==> src/rtl/multi_voice_engine.sv <==
// Time-multiplexed tone generator: per-channel phase accumulators, four waveforms,
// amplitude scaling and a summing mixer that services one channel per clock.
module multi_voice_engine #(
  parameter int NUM_CHANNELS = 4,
  parameter int PHASE_WIDTH  = 32,
  parameter int AMP_WIDTH    = 4,
  localparam int CHAN_BITS   = (NUM_CHANNELS > 1) ? $clog2(NUM_CHANNELS) : 1,
  localparam int OUT_WIDTH   = AMP_WIDTH + CHAN_BITS
) (
  input  logic                   i_clk,
  input  logic                   i_rst_n,
  input  logic                   i_tick_stb,
  input  logic                   i_sample_stb,
  input  logic                   i_cfg_we,
  input  logic [CHAN_BITS-1:0]   i_cfg_chan,
  input  logic [PHASE_WIDTH-1:0] i_cfg_delta,
  input  logic [AMP_WIDTH-1:0]   i_cfg_amp,
  input  logic [1:0]             i_cfg_mode,
  input  logic                   i_cfg_phase_rst,
  output logic [OUT_WIDTH-1:0]   o_sample,
  output logic                   o_sample_valid,
  output logic                   o_busy,
  output logic                   o_overrun
);

  typedef enum logic [1:0] {ST_IDLE = 2'd0, ST_RUN = 2'd1, ST_DONE = 2'd2} state_e;

  localparam logic [1:0] MODE_SQUARE = 2'd0;
  localparam logic [1:0] MODE_SAW    = 2'd1;
  localparam logic [1:0] MODE_TRI    = 2'd2;
  localparam logic [1:0] MODE_NOISE  = 2'd3;
  localparam logic [CHAN_BITS-1:0] LAST_CH   = CHAN_BITS'(NUM_CHANNELS - 1);
  localparam logic [14:0]          LFSR_SEED = 15'h0001;

  function automatic logic [14:0] lfsr_step(input logic [14:0] s);
    return {s[13:0], s[14] ^ s[13]};
  endfunction

  function automatic logic [AMP_WIDTH-1:0] calc_contrib(
    input logic [PHASE_WIDTH-1:0] ph,
    input logic [AMP_WIDTH-1:0]   amp,
    input logic [1:0]             mode,
    input logic [14:0]            lfsr
  );
    logic [AMP_WIDTH-1:0]   lvl;
    logic [2*AMP_WIDTH-1:0] prod;
    case (mode)
      MODE_SAW:   lvl = ph[PHASE_WIDTH-1 -: AMP_WIDTH];
      MODE_TRI:   lvl = ph[PHASE_WIDTH-1] ? ~ph[PHASE_WIDTH-2 -: AMP_WIDTH]
                                          :  ph[PHASE_WIDTH-2 -: AMP_WIDTH];
      MODE_NOISE: lvl = lfsr[AMP_WIDTH-1:0];
      default:    lvl = '0;
    endcase
    prod = (2*AMP_WIDTH)'(lvl) * (2*AMP_WIDTH)'(amp);
    if (mode == MODE_SQUARE) begin
      return ph[PHASE_WIDTH-1] ? amp : '0;
    end else begin
      return prod[2*AMP_WIDTH-1 -: AMP_WIDTH];
    end
  endfunction

  logic [PHASE_WIDTH-1:0] sh_delta_q  [NUM_CHANNELS];
  logic [PHASE_WIDTH-1:0] sh_delta_d  [NUM_CHANNELS];
  logic [AMP_WIDTH-1:0]   sh_amp_q    [NUM_CHANNELS];
  logic [AMP_WIDTH-1:0]   sh_amp_d    [NUM_CHANNELS];
  logic [1:0]             sh_mode_q   [NUM_CHANNELS];
  logic [1:0]             sh_mode_d   [NUM_CHANNELS];
  logic                   sh_prst_q   [NUM_CHANNELS];
  logic                   sh_prst_d   [NUM_CHANNELS];
  logic [PHASE_WIDTH-1:0] act_delta_q [NUM_CHANNELS];
  logic [PHASE_WIDTH-1:0] act_delta_d [NUM_CHANNELS];
  logic [AMP_WIDTH-1:0]   act_amp_q   [NUM_CHANNELS];
  logic [AMP_WIDTH-1:0]   act_amp_d   [NUM_CHANNELS];
  logic [1:0]             act_mode_q  [NUM_CHANNELS];
  logic [1:0]             act_mode_d  [NUM_CHANNELS];
  logic [PHASE_WIDTH-1:0] phase_q     [NUM_CHANNELS];
  logic [PHASE_WIDTH-1:0] phase_d     [NUM_CHANNELS];

  state_e                 state_q, state_d;
  logic [CHAN_BITS-1:0]   ch_q, ch_d;
  logic [OUT_WIDTH-1:0]   acc_q, acc_d;
  logic [14:0]            lfsr_q, lfsr_d;
  logic [OUT_WIDTH-1:0]   sample_q, sample_d;
  logic                   valid_q, valid_d;
  logic                   busy_q, busy_d;
  logic                   overrun_q, overrun_d;
  logic                   pending_q, pending_d;

  logic                   commit_s;
  logic                   run_s;
  logic                   carry_s;
  logic [PHASE_WIDTH-1:0] ph_new_s;
  logic [AMP_WIDTH-1:0]   contrib_s;

  // Commit only while idle so a sample in flight always sees one consistent config.
  assign commit_s  = (state_q == ST_IDLE) && pending_q;
  assign run_s     = (state_q == ST_RUN);
  assign pending_d = i_tick_stb | (pending_q & ~commit_s);
  assign {carry_s, ph_new_s} = {1'b0, phase_q[ch_q]} + {1'b0, act_delta_q[ch_q]};
  assign contrib_s = calc_contrib(ph_new_s, act_amp_q[ch_q], act_mode_q[ch_q], lfsr_q);

  // Shadow writes, shadow-to-active commit and per-channel phase update.
  always_comb begin
    for (int i = 0; i < NUM_CHANNELS; i++) begin
      logic wr;
      wr = i_cfg_we && (i_cfg_chan == CHAN_BITS'(i));
      sh_delta_d[i]  = wr ? i_cfg_delta : sh_delta_q[i];
      sh_amp_d[i]    = wr ? i_cfg_amp   : sh_amp_q[i];
      sh_mode_d[i]   = wr ? i_cfg_mode  : sh_mode_q[i];
      sh_prst_d[i]   = wr ? i_cfg_phase_rst : (commit_s ? 1'b0 : sh_prst_q[i]);
      act_delta_d[i] = commit_s ? sh_delta_q[i] : act_delta_q[i];
      act_amp_d[i]   = commit_s ? sh_amp_q[i]   : act_amp_q[i];
      act_mode_d[i]  = commit_s ? sh_mode_q[i]  : act_mode_q[i];
      phase_d[i]     = (commit_s && sh_prst_q[i])            ? '0       :
                       (run_s && (ch_q == CHAN_BITS'(i)))    ? ph_new_s : phase_q[i];
    end
  end

  // Sample sequencer: IDLE -> RUN (one channel per cycle) -> DONE.
  always_comb begin
    state_d  = state_q;
    ch_d     = ch_q;
    acc_d    = acc_q;
    lfsr_d   = lfsr_q;
    sample_d = sample_q;
    valid_d  = 1'b0;
    case (state_q)
      ST_IDLE: begin
        if (i_sample_stb) begin
          state_d = ST_RUN;
          ch_d    = '0;
          acc_d   = '0;
        end else begin
          state_d = ST_IDLE;
        end
      end
      ST_RUN: begin
        acc_d = acc_q + OUT_WIDTH'(contrib_s);
        if (carry_s && (act_mode_q[ch_q] == MODE_NOISE)) begin
          lfsr_d = lfsr_step(lfsr_q);
        end else begin
          lfsr_d = lfsr_q;
        end
        if (ch_q == LAST_CH) begin
          state_d = ST_DONE;
        end else begin
          ch_d = ch_q + CHAN_BITS'(1);
        end
      end
      ST_DONE: begin
        sample_d = acc_q;
        valid_d  = 1'b1;
        state_d  = ST_IDLE;
      end
      default: state_d = ST_IDLE;
    endcase
    busy_d    = (state_d != ST_IDLE);
    overrun_d = i_sample_stb && (state_q != ST_IDLE);
  end

  // State, configuration and output registers.
  always_ff @(posedge i_clk or negedge i_rst_n) begin
    if (!i_rst_n) begin
      for (int i = 0; i < NUM_CHANNELS; i++) begin
        sh_delta_q[i]  <= '0;
        sh_amp_q[i]    <= '0;
        sh_mode_q[i]   <= '0;
        sh_prst_q[i]   <= 1'b0;
        act_delta_q[i] <= '0;
        act_amp_q[i]   <= '0;
        act_mode_q[i]  <= '0;
        phase_q[i]     <= '0;
      end
      state_q   <= ST_IDLE;
      ch_q      <= '0;
      acc_q     <= '0;
      lfsr_q    <= LFSR_SEED;
      sample_q  <= '0;
      valid_q   <= 1'b0;
      busy_q    <= 1'b0;
      overrun_q <= 1'b0;
      pending_q <= 1'b0;
    end else begin
      for (int i = 0; i < NUM_CHANNELS; i++) begin
        sh_delta_q[i]  <= sh_delta_d[i];
        sh_amp_q[i]    <= sh_amp_d[i];
        sh_mode_q[i]   <= sh_mode_d[i];
        sh_prst_q[i]   <= sh_prst_d[i];
        act_delta_q[i] <= act_delta_d[i];
        act_amp_q[i]   <= act_amp_d[i];
        act_mode_q[i]  <= act_mode_d[i];
        phase_q[i]     <= phase_d[i];
      end
      state_q   <= state_d;
      ch_q      <= ch_d;
      acc_q     <= acc_d;
      lfsr_q    <= lfsr_d;
      sample_q  <= sample_d;
      valid_q   <= valid_d;
      busy_q    <= busy_d;
      overrun_q <= overrun_d;
      pending_q <= pending_d;
    end
  end

  assign o_sample       = sample_q;
  assign o_sample_valid = valid_q;
  assign o_busy         = busy_q;
  assign o_overrun      = overrun_q;

endmodule

==> config.mk <==
export PLATFORM = asap7
export DESIGN_NAME = multi_voice_engine
export DESIGN_NICKNAME = d
export VERILOG_FILES = /design/src/rtl/multi_voice_engine.sv
export SDC_FILE = /design/constraint.sdc
export NUM_CORES = 1
export LEC_CHECK = 0
export BUFFER_PORTS_ARGS = -buffer_cell BUFx2_ASAP7_75t_R
export CAP_MARGIN = 15
export CORE_MARGIN = 0.5
export CORE_UTILIZATION = 40
export CORNER = TC
export CTS_CLUSTER_DIAMETER = 5
export CTS_CLUSTER_SIZE = 12
export DETAILED_ROUTE_END_ITERATION = 16
export GPL_ROUTABILITY_DRIVEN = 1
export GPL_TIMING_DRIVEN = 0
export HOLD_SLACK_MARGIN = 8.0
export SETUP_SLACK_MARGIN = 10.0
export SYNTH_ARGS = -nofsm -noshare
export SYNTH_HDL_FRONTEND = slang
export SYNTH_SLANG_ARGS = --single-unit
export TNS_END_PERCENT = 5
==> constraint.sdc <==
# times in ps, capacitances in fF
create_clock -name i_clk -period 1090 [get_ports i_clk]
set_clock_uncertainty 5 [all_clocks]
set_input_delay 54.5 -clock i_clk [delete_from_list [all_inputs] [get_ports i_clk]]
set_output_delay 54.5 -clock i_clk [all_outputs]
set_load 1 [all_outputs]
==> results of run 1 <==
worst paths after layout:
check                                 from             end  slack, ps  cells after the start
min in group i_clk         i_cfg_delta[26]  sh_delta_q[26]         16                      4
hold reg to reg               phase_q[112]    phase_q[112]         52                      1
hold / removal                     i_rst_n     phase_q[76]         15                      5
max in group asynchronous          i_rst_n  sh_delta_q[97]        819                      8
setup / recovery                   ch_q[1]        acc_q[5]         29                     27
setup reg to reg                   ch_q[1]        acc_q[5]         29                     27
what timing repair did:
action | 4_1_cts | 5_1_grt
pin swaps | 0 | 2
cloned | 0 | 0
hold endpoints to repair | 227 | 0
setup endpoints to repair | 2 | 3
resized for setup | 2 | 4
setup buffers | 0 | 2
hold buffers | 159 | 0
state kept, by name, summed over array words and instances, names as in the netlist:
| signal | count |
|---|---|
| acc_q | 6 |
| act_amp_q | 16 |
| act_delta_q | 128 |
| act_mode_q | 8 |
| ch_q | 2 |
| lfsr_q | 15 |
| o_busy | 1 |
| o_overrun | 1 |
| o_sample | 6 |
| o_sample_valid | 1 |
| pending_q | 1 |
| phase_q | 128 |
| sh_amp_q | 16 |
| sh_delta_q | 128 |
| sh_mode_q | 8 |
| sh_prst_q | 4 |
| state_q | 2 |
per-layer routing:
metal	part of all wire, %	GRT usage, %	up-vias
M7	0	0	-
M6	0	0	0
M5	2.1	2.18	0
M4	10	2.85	200
M3	50	25.5	1862
M2	37	29.6	15900
M1	-	-	9415
cell type report:
type	count	area (µm²)
clock inverters	44	6.43
inverters	143	6.30
fillers	4699	487
multi-input cells	1638	183
well taps	286	8.34
plain buffers	160	13.0
tie cells	471	20.6
repair buffers	221	18.4
flip-flops and latches	471	179
clock buffers	94	25.6
cells by family (layout without fill, tap and decap cells):
family | count (synthesis) | in the layout | synth area share, %
buf+inv | 303 | 662 | 5.06
fa+ha+maj | 37 | 37 | 1.39
xor+xnor | 74 | 74 | 3.13
other cells | 1 | 471 | 0.0115
compound gates | 838 | 838 | 27.4
simple gates | 689 | 689 | 16.1
flops | 471 | 471 | 46.9
through the flow:
stage	setup TNS, ps	hold WS, ps
after global routing	0	10.1
after CTS	0	8.23
after floorplan	0	22.8
final	0	14.6
after detailed placement	0	51.5
after global placement	-130	51.6
worst register-to-register path, stage by stage (launching register included):
cell and delay (ps):
DFFASRHQNx1 68, BUFx3 38, BUFx2 52, BUFx3 44, AO221x1 45, AO222x2 44, AO21x1 37, AO221x1 47
AO221x1 54, AO221x1 51, OA211x2 36, OA31x2 28, OA21x2 33, XNOR2x2 32, XOR2x2 29, FAx1 53
AND2x2 27, OA21x2 22, INVx1 15, FAx1 48, AO21x1 32, NAND2x1 17, FAx1 32, INVx1 30
AO221x1 43, OA31x2 29, OA211x2 36, AO21x1 22
cell usage in the layout (no fill, tap or decap), drive strengths merged, types with 6 or more instances in the layout:
| master | n |
|---|---|
| AO211 | 44 |
| DFFASRHQN | 471 |
| AOI21 | 126 |
| OR2 | 39 |
| NAND3 | 6 |
| NAND2 | 192 |
| OR4 | 9 |
| AO31 | 7 |
| TIEHI | 471 |
| OAI22 | 143 |
| CKINVDC | 9 |
| NOR2 | 200 |
| AO221 | 19 |
| AND2 | 183 |
| OR3 | 27 |
| XNOR2 | 52 |
| AO21 | 199 |
| MAJ | 31 |
| BUF | 475 |
| OA31 | 7 |
| INV | 178 |
| OAI21 | 28 |
| OA211 | 104 |
| AOI211 | 32 |
| OA21 | 108 |
| AOI22 | 6 |
| AND4 | 6 |
| AND3 | 19 |
| XOR2 | 22 |
| FA | 6 |
==> metrics, run 1 <==
RD Place Congestion=0.632; final max-slew violation count=0; total track usage=12.3%; Die W=31.9 µm; final period utilization=97.3%; critical path peak fanout=10; status=complete, no violations; Clock Latency Late Sink=102 ps; Synth top area share=46.9%; Seq/Total Area, Yosys=46.9%; Worst path max stage delay=68 ps; top-count cell post-synth=DFFASRHQNx1; wire length per cell=2.94 µm; CTS Buf Count=76; Ports=55; M3 WL=5240 µm; DP HPWL=7560 µm; Relative slew margins=33.5%; initial core utilization=40.2%; clock tree root driver cell=BUFx8; Synth Cell Area=381 µm²; DR pass1 iterations=6; Worst Tran Pin Value=213 ps; synth warn=1; kind of critical path=reg -> reg; Final Worst Setup Slack=29.3 ps; Hold WC Path Type=in -> async; final instance area=460 µm²; placed cell count=3229; critical path endpoint category=flop; CTS Buffer Depth=3; WP data required=1176 ps; Crit path buffers/inverters=5; via/cell ratio=7.77; M4 routed WL=1040 µm; grt total ovfl=0; largest cells by area after synthesis=DFFASRHQNx1 47%, OAI22x1 5.5%, NOR2x1 4.6%, AO21x1 4.5%, NAND2x1 4.4%; port buffer count=54; post-synthesis sequential element count=471; delay-heaviest family, CP=compound AO/OA/AOI/OAI gates; fin crit period=1061 ps; Final Net Count=3234; final non-filler cell total=3528; Post-synth top cells=471 x DFFASRHQNx1, 200 x NOR2x1, 197 x AO21x1, 192 x NAND2x1, 183 x AND2x2; post-synth cell types=46; Layout Area Growth over Synthesis=20.9%; first-pass GRT wire length=15000 µm; number of DRC markers in iteration 0=594; post-synth top area cell=DFFASRHQNx1; htree depth=3; asr flop ratio synth=100%; CORE AREA=947 µm²; via count=27400; dpl ws=7.36 ps; critical path's slowest cell=DFFASRHQNx1; clock sink total=471; prevailing post-synth register cell=DFFASRHQNx1; highest clock rate=943 MHz; # diodes=0; Placed Instance Area=416 µm²; largest net degree at the start of global routing=85; number of global-route vias before repair=23900; Die ar.=1010 µm²; share of cells above drive strength 1=34.7%; post-synthesis average cell area=0.158 µm²; CTS clk-pin slew, worst paths=12 ps; most used cell, CP=AO221x1; WP data arrival=1146 ps; Critical Path Source Type=flop; Placement Rows=114; DRC Markers=0; Post-Syn Instances=2413; post-layout util=48.6%; Max-cap violations=0; antenna-violating nets left=0; CTS tree=done; RSZ-0062 raised after global routing=false; M2 WL=3880 µm; Die Span Y=31.9 µm; final setup violation count=0; WL final=10400 µm; final hold vios=0
Power of run 1 is not shown: default switching activity piles up to over one toggle a cycle in this logic, so the estimate is an artifact.
==> run 2, diff against run 1 <==
--- a/config.mk
+++ b/config.mk
@@ -16,6 +16,7 @@
 export GPL_ROUTABILITY_DRIVEN = 1
 export GPL_TIMING_DRIVEN = 0
 export HOLD_SLACK_MARGIN = 8.0
+export RECOVER_POWER = 25
 export SETUP_SLACK_MARGIN = 10.0
 export SYNTH_ARGS = -nofsm -noshare
 export SYNTH_HDL_FRONTEND = slang
==> run 2 against run 1 <==
Net effect:
- the flow now finishes with violations (slew limit)
- core utilization fell by 0.12 points
- wire length unchanged
- worst hold slack improved by 1.0 ps
- register-to-register slack better by 3 ps
- setup slack better by 2.8 ps
- via count is 0.11% lower
- maximum frequency is 0.26% higher
- critical path depth is the same
- final area is 0.25% lower
- flip-flop and latch count unchanged
- critical endpoint unchanged
- largest cell class unchanged
==> metrics, run 2 (synthesis results as in run 1) <==
status=complete, but fails checks; grt total ovfl=0; wire length per cell=2.94 µm; initial core utilization=40.2%; fill cell count=4705; most frequent cells in the layout=471 x DFFASRHQNx1, 471 x TIEHIx1, 353 x BUFx2; RSZ-0062 raised after global routing=false; Clock Latency Late Sink=102 ps; highest clock rate=945 MHz; Critical Path Source Type=flop; M2 WL=3890 µm; WP data required=1176 ps; DP HPWL=7560 µm; total track usage=12.3%; critical path endpoint category=flop; hold path cells=4; CORE AREA=947 µm²; clock sink total=471; Die W=31.9 µm; fin crit period=1058 ps; CTS clk-pin slew, worst paths=12 ps; clock tree root driver cell=BUFx8; kind of critical path=reg -> reg; Die Span Y=31.9 µm; Final Net Count=3234; largest net degree at the start of global routing=85; via count=27400; share of cells above drive strength 1=34.7%; M4 routed WL=1030 µm; WL final=10400 µm; first-pass GRT wire length=15000 µm; final non-filler cell total=3528; final setup violation count=0; antenna-violating nets left=0; Ports=55; Max-cap violations=0; RD Place Congestion=0.632; critical path peak fanout=10; Hold WC Path Type=in -> reg; CTS Buffer Depth=3; violations in the final reports=slew limit; Layout Area Growth over Synthesis=20.6%; placed cell count=3229; Placement Rows=114; WP data arrival=1144 ps; port buffer count=54; FF-to-FF path depth=27; Top Registers=act_delta_q (128), phase_q (128), sh_delta_q (128); Worst Tran Pin Value=425 ps; final hold vios=0; number of global-route vias before repair=23900; htree depth=3; # diodes=0; CTS tree=done; via/cell ratio=7.76; DRC Markers=0; CTS Buf Count=76; Die ar.=1010 µm²; M3 WL=5240 µm; number of DRC markers in iteration 0=608; final max-slew violation count=194; final period utilization=97.1%; Relative slew margins=-32.8%; DR pass1 iterations=4
## run 2: changes by cell type in the layout (fill, tap and decap cells not counted)
cell    change
BUFx2       +3
BUFx24      -3
BUFx4       +1
BUFx8       -1
## run 2: final timing paths
path,startpoint,to,slack [ps]
worst max-delay path,ch_q[1],acc_q[5],32
worst min-delay path,i_cfg_delta[26],sh_delta_q[122],16
worst max register to register,ch_q[1],acc_q[5],32
worst min register to register,phase_q[112],phase_q[112],52
max in group asynchronous,i_rst_n,sh_delta_q[97],489
min in group asynchronous,i_rst_n,phase_q[44],42
## run 2: area by class of cell
class | count | area [µm²] | area share (%)
Clock buffer | 94 | 25.6 | 5.57
Inverter | 143 | 6.30 | 1.37
Tie cell | 471 | 20.6 | 4.49
Tap cell | 286 | 8.34 | 1.82
Multi-Input combinational cell | 1638 | 183 | 39.8
Sequential cell | 471 | 179 | 38.9
Timing Repair Buffer | 221 | 17.3 | 3.76
Clock inverter | 44 | 6.43 | 1.40
Buffer | 160 | 13.0 | 2.84
## run 2: timing repair
action / in CTS / in global routing
setup buffers: 0 / 2
hold buffers: 159 / 0
pin swaps: 0 / 2
hold endpoints to repair: 227 / 0
setup endpoints to repair: 2 / 3
gates resized for setup: 2 / 4
## run 2: critical path, stage by stage, from the launching register on
cell	delay, ps
DFFASRHQNx1	68
BUFx3	38
BUFx2	47
BUFx3	42
AO221x1	41
AO222x2	44
AO21x1	37
AO221x1	45
AO221x1	53
AO221x1	49
OA211x2	36
OA31x2	28
OA21x2	33
XNOR2x2	32
XOR2x2	29
FAx1	53
AND2x2	27
OA21x2	22
INVx1	15
FAx1	48
AO21x1	32
NAND2x1	17
FAx1	32
INVx1	30
AO221x1	43
OA31x2	29
OA211x2	36
AO21x1	22
## run 2: stage by stage
step	util [%]	TNS (ps)	hold WS (ps)	cell area [µm²]	setup WS, ps
4_1_cts	48.5	0	8.23	460	14.3
2_1_floorplan	-	0	22.8	401	132
5_1_grt	48.4	0	10.1	459	9.20
6_report	48.4	0	15.6	459	32.0
3_5_place_dp	43.9	0	51.5	416	7.36
3_3_place_gp	43.7	-130	51.6	414	-130
## run 2: per-layer routing
metal	part of all wire (%)	global-route usage, %
M5	2.0	2.18
M2	37	29.6
M7	0	0
M6	0	0
M4	10	2.85
M3	51	25.5
Power of run 2 is left out for the same reason.
==> run 3, diff against run 2 <==
==> constraint.sdc (replaced) <==
# times in ps, capacitances in fF
create_clock -name i_clk -period 1056 [get_ports i_clk]
set_clock_uncertainty 5 [all_clocks]
set_input_delay 52.8 -clock i_clk [delete_from_list [all_inputs] [get_ports i_clk]]
set_output_delay 52.8 -clock i_clk [all_outputs]
set_load 1 [all_outputs]
==> run 3 against run 2 <==
Net effect:
- the run still ends with slew limit unresolved
- first-iteration DRC count rose by 4.8%
- flip-flop and latch count unchanged
- setup slack got worse by 1.9 ps
- core utilization is 0.16 points higher
- wire length increased by 0.21%
- via count grew 0.39%
==> metrics, run 3 (synthesis results as in run 1) <==
status=complete, but fails checks; violations in the final reports=slew limit; CTS tree=done; fill cell count=4700; htree depth=3; initial core utilization=40.2%; grt total ovfl=0; share of cells above drive strength 1=35.1%; Ports=55; final setup violation count=0; final period utilization=97.1%; Worst path max stage delay=73 ps; Clock Latency Late Sink=104 ps; most frequent cells in the layout=471 x DFFASRHQNx1, 471 x TIEHIx1, 351 x BUFx2; critical path endpoint category=flop; Critical Path Source Type=flop; port buffer count=54; RD Place Congestion=0.632; clock tree root driver cell=BUFx8; WL final=10400 µm; Die Span Y=31.9 µm; CTS Buf Count=76; final hold vios=0; first-pass GRT wire length=15000 µm; reg2reg setup slack=30 ps; Relative slew margins=-30.3%; final max-slew violation count=194; Seq. cell area=179 µm²; M4 routed WL=1040 µm; post-layout util=48.6%; Max-cap violations=0; critical path peak fanout=10; largest net degree at the start of global routing=85; CTS Buffer Depth=3; # diodes=0; Die ar.=1010 µm²; M2 WL=3880 µm; Placement Rows=114; most used cell, CP=AO221x1; highest clock rate=975 MHz; via/cell ratio=7.77; CORE AREA=947 µm²; area of the multi-input gates=183 µm²; fin crit period=1026 ps; Die W=31.9 µm; WP data arrival=1112 ps; DRC Markers=0; critical path's slowest cell=DFFASRHQNx1; Hold WC Path Type=in -> reg; clock sink total=471; Layout Area Growth over Synthesis=20.9%; number of global-route vias before repair=24000; antenna-violating nets left=0; Final Net Count=3244; DP HPWL=7560 µm; wire length per cell=2.94 µm; Worst Tran Pin Value=417 ps; kind of critical path=reg -> reg; DR pass1 iterations=4; M3 WL=5230 µm; total track usage=12.3%; CTS clk-pin slew, worst paths=12 ps; Top Registers=act_delta_q (128), phase_q (128), sh_delta_q (128); Crit path buffers/inverters=5; RSZ-0062 raised after global routing=true; via count=27500; number of DRC markers in iteration 0=637; WP data required=1142 ps; dpl ws=-26.6 ps; Final Worst Setup Slack=30.1 ps; delay-heaviest family, CP=compound AO/OA/AOI/OAI gates
## run 3: timing repair
item | in CTS | in global routing
gates resized for setup | 6 | 30
setup buffers | 1 | 2
endpoints found under the hold margin | 233 | 0
endpoints found under the setup margin | 3 | 3
gates cloned | 0 | 0
pin swaps | 1 | 5
hold buffers | 168 | 0
## run 3: layer usage
layer  share of wire, %  global-route usage [%]
M2                   37                    29.6
M3                   50                    25.5
M4                   10                    2.88
M5                  2.3                    2.21
M6                    0                       0
M7                    0                       0
## run 3: layout make-up
type | count | area share, %
Tie cell | 471 | 4.47
Multi-Input combinational cell | 1638 | 39.8
Buffer | 160 | 2.94
Inverter | 143 | 1.37
Timing Repair Buffer | 231 | 3.91
Clock inverter | 44 | 1.40
Sequential cell | 471 | 38.8
Tap cell | 286 | 1.81
Clock buffer | 94 | 5.56
## run 3: final timing paths
path,startpoint,end,cells after the start
min reg2reg,phase_q[112],phase_q[112],1
max in group asynchronous,i_rst_n,sh_delta_q[97],8
min in group asynchronous,i_rst_n,phase_q[44],5
max reg2reg,ch_q[1],acc_q[5],27
max,ch_q[1],acc_q[5],27
min,i_tick_stb,pending_q,5
## run 3: stage by stage
step                      cells  instance area (µm²)  hold WS (ps)  TNS [ps]
after floorplan            2883                  401          21.1         0
after global placement     3223                  414          51.6      -198
after detailed placement   3229                  416          51.5     -62.5
after CTS                  3536                  461          8.53         0
after global routing       3538                  460          13.0         0
final                      3538                  460          18.4         0
## run 3: worst register-to-register path: cells and delay by family (launching register included)
| kind | cells | stage delay [ps] |
|---|---|---|
| simple gates | 2 | 43 |
| fa+ha+maj | 3 | 126 |
| xor+xnor | 2 | 61 |
| flops | 1 | 73 |
| compound gates | 15 | 551 |
| buf+inv | 5 | 157 |
Power of run 3 is left out for the same reason.
